$ cat src/rtl/pwm_pkg.sv
// Shared register map, CTRL bit positions and counting-mode type for the
// multi-channel PWM.
package pwm_pkg;

  localparam int unsigned ADDR_PERIOD = 0;
  localparam int unsigned ADDR_CTRL   = 1;
  localparam int unsigned ADDR_EN     = 2;
  localparam int unsigned ADDR_POL    = 3;
  localparam int unsigned ADDR_DUTY0  = 4;

  localparam int unsigned CTRL_MODE_BIT   = 0;
  localparam int unsigned CTRL_COMMIT_BIT = 1;

  typedef enum logic {
    PWM_EDGE   = 1'b0,
    PWM_CENTER = 1'b1
  } pwm_mode_e;

endpackage

$ cat src/rtl/pwm_period_counter.sv
// Shared period counter: edge (0..P) or center (0..P..1) counting, with a
// boundary flag marking the cycle whose successor count is 0.
module pwm_period_counter
  import pwm_pkg::*;
#(
  parameter int unsigned CNT_W = 16
) (
  input  logic             clk_i,
  input  logic             rst_i,
  input  logic [CNT_W-1:0] period_i,
  input  pwm_mode_e        mode_i,
  input  logic             restart_i,
  output logic [CNT_W-1:0] cnt_o,
  output logic             up_o,
  output logic             boundary_o
);

  logic [CNT_W-1:0] cnt_q, cnt_d;
  logic             up_q, up_d;

  always_comb begin
    cnt_d = '0;
    up_d  = 1'b1;
    if (period_i == '0) begin
      cnt_d = '0;
      up_d  = 1'b1;
    end else if (mode_i == PWM_EDGE) begin
      cnt_d = (cnt_q >= period_i) ? '0 : cnt_q + 1'b1;
      up_d  = 1'b1;
    end else if (up_q) begin
      cnt_d = (cnt_q >= period_i) ? period_i - 1'b1 : cnt_q + 1'b1;
      // P = 1 turns around straight into 0, which is always an up sample
      up_d  = (cnt_q < period_i) || (cnt_d == '0);
    end else begin
      cnt_d = (cnt_q == '0) ? '0 : cnt_q - 1'b1;
      up_d  = (cnt_d == '0);
    end
  end

  always_ff @(posedge clk_i) begin
    if (rst_i || restart_i) begin
      cnt_q <= '0;
      up_q  <= 1'b1;
    end else begin
      cnt_q <= cnt_d;
      up_q  <= up_d;
    end
  end

  assign cnt_o      = cnt_q;
  assign up_o       = up_q;
  assign boundary_o = (cnt_d == '0);

endmodule

$ cat src/rtl/pwm_multi_channel.sv
// N-channel PWM: shadow/active register file with period-boundary commit,
// shared period counter and a two-stage compare/output pipeline.
module pwm_multi_channel
  import pwm_pkg::*;
#(
  parameter int unsigned NUM_CH = 3,
  parameter int unsigned CNT_W  = 16,
  parameter int unsigned ADDR_W = $clog2(NUM_CH + 4)
) (
  input  logic              clk,
  input  logic              rst,
  input  logic              cfg_we,
  input  logic [ADDR_W-1:0] cfg_addr,
  input  logic [CNT_W-1:0]  cfg_data,
  output logic [NUM_CH-1:0] pwm_out,
  output logic              pwm_sync,
  output logic              commit_pending
);

  logic [CNT_W-1:0]  period_sh_q, period_act_q;
  pwm_mode_e         mode_sh_q, mode_act_q;
  logic [NUM_CH-1:0] en_sh_q, en_act_q, pol_sh_q, pol_act_q;
  logic [CNT_W-1:0]  duty_sh_q  [NUM_CH];
  logic [CNT_W-1:0]  duty_act_q [NUM_CH];
  logic              pending_q, pending_d;

  logic [CNT_W-1:0]  cnt;
  logic              cnt_up, boundary, transfer, restart;
  logic              wr_period, wr_ctrl, wr_en, wr_pol, commit_req;

  logic [NUM_CH-1:0] raw_d, raw_q, en1_q, pol1_q, out_d, out_q;
  logic              sync1_q, sync2_q;

  assign wr_period  = cfg_we && (cfg_addr == ADDR_W'(ADDR_PERIOD));
  assign wr_ctrl    = cfg_we && (cfg_addr == ADDR_W'(ADDR_CTRL));
  assign wr_en      = cfg_we && (cfg_addr == ADDR_W'(ADDR_EN));
  assign wr_pol     = cfg_we && (cfg_addr == ADDR_W'(ADDR_POL));
  assign commit_req = wr_ctrl && cfg_data[CTRL_COMMIT_BIT];

  // pending_q is registered, so a COMMIT landing on a boundary waits a period
  assign transfer  = boundary && pending_q;
  assign restart   = transfer && (mode_sh_q != mode_act_q);
  assign pending_d = transfer ? 1'b0 : (pending_q | commit_req);

  pwm_period_counter #(
    .CNT_W (CNT_W)
  ) u_counter (
    .clk_i      (clk),
    .rst_i      (rst),
    .period_i   (period_act_q),
    .mode_i     (mode_act_q),
    .restart_i  (restart),
    .cnt_o      (cnt),
    .up_o       (cnt_up),
    .boundary_o (boundary)
  );

  always_ff @(posedge clk) begin
    if (rst) begin
      period_sh_q <= '1;
      mode_sh_q   <= PWM_EDGE;
      en_sh_q     <= '0;
      pol_sh_q    <= '0;
      for (int unsigned i = 0; i < NUM_CH; i++) duty_sh_q[i] <= '0;
    end else begin
      if (wr_period) period_sh_q <= cfg_data;
      if (wr_ctrl)   mode_sh_q   <= cfg_data[CTRL_MODE_BIT] ? PWM_CENTER : PWM_EDGE;
      if (wr_en)     en_sh_q     <= cfg_data[NUM_CH-1:0];
      if (wr_pol)    pol_sh_q    <= cfg_data[NUM_CH-1:0];
      for (int unsigned i = 0; i < NUM_CH; i++) begin
        if (cfg_we && (cfg_addr == ADDR_W'(ADDR_DUTY0 + i))) duty_sh_q[i] <= cfg_data;
      end
    end
  end

  always_ff @(posedge clk) begin
    if (rst) begin
      period_act_q <= '1;
      mode_act_q   <= PWM_EDGE;
      en_act_q     <= '0;
      pol_act_q    <= '0;
      for (int unsigned i = 0; i < NUM_CH; i++) duty_act_q[i] <= '0;
      pending_q    <= 1'b0;
    end else begin
      if (transfer) begin
        period_act_q <= period_sh_q;
        mode_act_q   <= mode_sh_q;
        en_act_q     <= en_sh_q;
        pol_act_q    <= pol_sh_q;
        for (int unsigned i = 0; i < NUM_CH; i++) duty_act_q[i] <= duty_sh_q[i];
      end
      pending_q <= pending_d;
    end
  end

  always_comb begin
    raw_d = '0;
    for (int unsigned i = 0; i < NUM_CH; i++) raw_d[i] = (cnt < duty_act_q[i]);
    out_d = ((raw_q ^ pol1_q) & en1_q) | (pol1_q & ~en1_q);
  end

  // en/pol travel with the compare so a commit hits outputs on a clean sample
  always_ff @(posedge clk) begin
    if (rst) begin
      raw_q   <= '0;
      en1_q   <= '0;
      pol1_q  <= '0;
      sync1_q <= 1'b0;
      out_q   <= '0;
      sync2_q <= 1'b0;
    end else begin
      raw_q   <= raw_d;
      en1_q   <= en_act_q;
      pol1_q  <= pol_act_q;
      sync1_q <= (cnt == '0) && cnt_up;
      out_q   <= out_d;
      sync2_q <= sync1_q;
    end
  end

  assign pwm_out        = out_q;
  assign pwm_sync       = sync2_q;
  assign commit_pending = pending_q;

endmodule

$ cat config.mk
export PLATFORM = asap7
export DESIGN_NAME = pwm_multi_channel
export DESIGN_NICKNAME = d
export VERILOG_FILES = /design/src/rtl/pwm_pkg.sv /design/src/rtl/pwm_period_counter.sv /design/src/rtl/pwm_multi_channel.sv
export SDC_FILE = /design/constraint.sdc
export NUM_CORES = 1
export LEC_CHECK = 0
export BUFFER_PORTS_ARGS = -buffer_cell BUFx2_ASAP7_75t_R
export CAP_MARGIN = 0
export CORE_ASPECT_RATIO = 0.9
export CORE_MARGIN = 1.2
export CORE_UTILIZATION = 30
export CORNER = WC
export CTS_BUF_LIST = BUFx16f_ASAP7_75t_R
export CTS_CLUSTER_SIZE = 20
export DETAILED_ROUTE_END_ITERATION = 8
export HOLD_SLACK_MARGIN = 12.0
export SYNTH_ARGS = -nofsm -noshare
export SYNTH_HDL_FRONTEND = slang
export SYNTH_SLANG_ARGS = --single-unit
$ cat constraint.sdc
# times in ps, capacitances in fF
create_clock -name clk -period 1390 [get_ports clk]
set_clock_uncertainty 10 [all_clocks]
set_input_delay 139 -clock clk [delete_from_list [all_inputs] [get_ports clk]]
set_output_delay 139 -clock clk [all_outputs]
set_load 5 [all_outputs]
==> results.md <==
- CP arrival: 1087 ps
- M3 Usage GRT: 11.2%
- Mean Syn Cell Area: 0.128 sq um
- Port Buffers: 26
- Async SR Flop Fraction: 0%
- VDD IR-drop max: 0.940 mV
- Post-CTS Hold Buffers: 0
- Pwr dens: 1870 nW/um^2
- CTS-repair resized insts: 0
- Cell variety after synth: between 40 and 50
- Die Y-Extent: 23.4 microns
- Setup crit end kind: flop
- R2R Setup Slk: 356 ps
- Max-slew violations: 0
- Avg WL per Cell: 2.65 microns
- Initial DRT Pass Iterations: 5
- Worst R2R Path Depth: 12
- Critical path type: reg2reg
- Terminus of the critical flop-to-flop path: duty_act_q[0][11]
- Worst hold start: pol_act_q[0]
- Worst-margin pin slew: 257 ps
- Setup TNS: 0 ps
- Hold Path Depth: 1
- Leading register cell type out of synthesis: DFFHQNx1
- Post-route ant nets: 0
- Nets: ~1100
- Syn_nets: 1171
- Mapped Cells: 1149
- Drt first-iter violations: 306
- Core Region: 484 sq um
- Vias in the first global route: 8523
- Skew-Pair Late Insertion Delay: 90 ps
- Synth-to-layout area growth: 3.68%
- Remaining DRCs: 0
- Leak pwr: ~2000 nW
- Post-Route WL: 3.28 mm
- GRT overflow: 0
- Fmax: 967 MHz
- GR Layer Usage M4: 1.89%
- Critical path required time: 1444 ps
- Critical path's largest stage delay: 159 ps
- Max Cap Violations: 0
- Total global-route track usage: 6.40%
- Root Driver: BUFx16f
- CP max stage cell: DFFHQNx1
- Top fanout value on the critical path: 72
- Startpoint types: flop
- Share of layout cells above drive strength 1: 28.1%
- Top Usage Layer GRT: M2
- Final hold viol count: 0
- Die W: 25.8 microns
- Worst hold margin: 62.6 ps
- CTS tree: built
- Final GP Congestion: 0.559
- Final setup fails: 0
- Worst-path clk slew: 20 ps
- Worst hold path class: reg2reg
- M2 usage: between 15 and 20%
- Num CTS Buffers: 17
- Sequential share of the synthesized area: 34.5%
- Hold path endpoint: pol1_q[0]
- Boundary pin count: 27
- Die area: 603 sq um
- Minimum clock period: 1034 ps
- CTS max path bufs: 2
- Setup bufs post-CTS: 0
- Status: finished clean
- Max_slew headroom: 19.6%
- Final HPWL DP: 2.31 mm
- Mapped Area: between 100 and 150 sq um
- DR vias: 9963
- Via density: 8.03
- Pin count of the biggest net entering global routing: 73
- Clock sinks: about 170
- Reg2reg start: u_counter.cnt_o[14]
- CTS H-Tree Depth: 4
- First-pass GRT wire length: just under 5 mm
- Final worst path period share: between 70 and 80%
- Ant. Diodes: 0
- FF+latch count, synth: around 170
- YS warnings: 1
- Initial Util: between 30% and 40%
- Cells along the critical path: XNOR2x2 > OA211x2 > AO22x1 > AO21x1 > AO21x1 > OA211x2 > OA31x2 > OR5x1 > NOR3x2 > BUFx5 > AO21x1 > OA211x2
- Row Count: 77
- Unrepaired setup endpoints after global routing: no
cell type report:
| class | count | area [sq um] |
|---|---|---|
| fillers | 2164 | 331 |
| multi-input cells | 751 | 81.6 |
| flip-flops and latches | 174 | 50.7 |
| clock buffers | 18 | 5.77 |
| well taps | 154 | 4.49 |
| inverters | 91 | 4.02 |
| clock inverters | 14 | 3.06 |
| repair buffers | 38 | 3.02 |
critical path: cells and delay by family (launching register included):
family / cells / cell delay [ps]
AO/OA/AOI/OAI: 8 / 508
XOR/XNOR: 1 / 84
buffers and inverters: 1 / 72
flip-flops: 1 / 159
AND/OR/NAND/NOR: 2 / 115
registers in the layout (all words and copies together) (netlist names), 3 cells and up:
register         count
en_sh_q              3
pol_sh_q             3
duty_sh_q           48
pol_act_q            3
period_act_q        16
en_act_q             3
u_counter.cnt_o     16
pol1_q               3
period_sh_q         16
pwm_out              3
duty_act_q          48
en1_q                3
raw_q                3
Yosys cell counts, types with 25 or more instances:
library cell,instances,share of area (%)
AOI211x1,26,3.1
XNOR2x2,40,4.4
NAND2x1,42,2.5
AOI21x1,26,2.1
BUFx2,85,4.2
NOR2x1,70,4.2
OR3x1,25,1.5
INVx1,90,2.7
AND2x2,44,2.6
AO21x1,125,7.4
OR2x2,28,1.7
OA211x2,68,5.4
BUFx3,39,2.3
DFFHQNx1,174,34
AND4x1,29,2.0
AND3x1,94,5.6
through the flow:
step                instances  instance area (sq um)  utilization [%]  setup slack [ps]  power (W)
CTS                      1240                    153             31.6               380   0.000286
detailed placement       1208                    144             29.7               379   0.000155
global route             1240                    153             31.6               335   0.000292
floorplan                1149                    147                -               580   0.000152
global placement         1208                    144             29.7               396   0.000155
finish                   1240                    153             31.6               356   0.000286
where the power goes:
part | total, W | switching (W) | internal [W]
Sequential | 0.000122 | 0.00000164 | 0.000119
Clock | 0.000134 | 0.0000580 | 0.0000756
Combinational | 0.0000304 | 0.0000175 | 0.0000114
worst max path at each step:
stage,startpoint,end,slack (ps),cells past startpoint
final,u_counter.cnt_o[14],duty_act_q[0][11],356,12
after detailed placement,u_counter.cnt_o[14],duty_act_q[0][27],379,12
after CTS,u_counter.cnt_o[14],duty_act_q[0][19],380,12
after global placement,u_counter.cnt_o[14],duty_act_q[0][15],396,12
after floorplan,period_act_q[1],duty_act_q[0][10],580,13
after global routing,u_counter.cnt_o[14],duty_act_q[0][27],335,12
placed cells by master (no fill, tap or decap), types with 29 or more instances in the layout:
| cell | n |
|---|---|
| AND2x2 | 44 |
| AND3x1 | 94 |
| AND4x1 | 29 |
| AO21x1 | 125 |
| BUFx2 | 33 |
| DFFHQNx1 | 174 |
| INVx1 | 90 |
| NAND2x1 | 42 |
| NOR2x1 | 70 |
| OA211x2 | 68 |
| XNOR2x2 | 40 |
cell families (layout without fill, tap and decap cells):
kind of cell	count (synthesis)	in the layout	share of synthesized area (%)
adders and majority gates	19	19	1.69
AOI/OAI and AO/OA	321	321	25.3
and+or+nand+nor	362	362	23.0
xor gates and xnor gates	49	49	5.40
DFF	174	174	34.5
buffers and inverters	224	161	10.1
routing by layer:
layer | part of all wire [%] | routed length [microns] | vias up
M1 | - | - | 3832
M2 | 46 | 1530 | 5517
M3 | 43 | 1420 | 559
M4 | 8.8 | 289 | 55
M5 | 1.3 | 42 | 0
M6 | 0 | 0 | 0
M7 | 0 | 0 | -
Power figures use the tool's default switching activity.
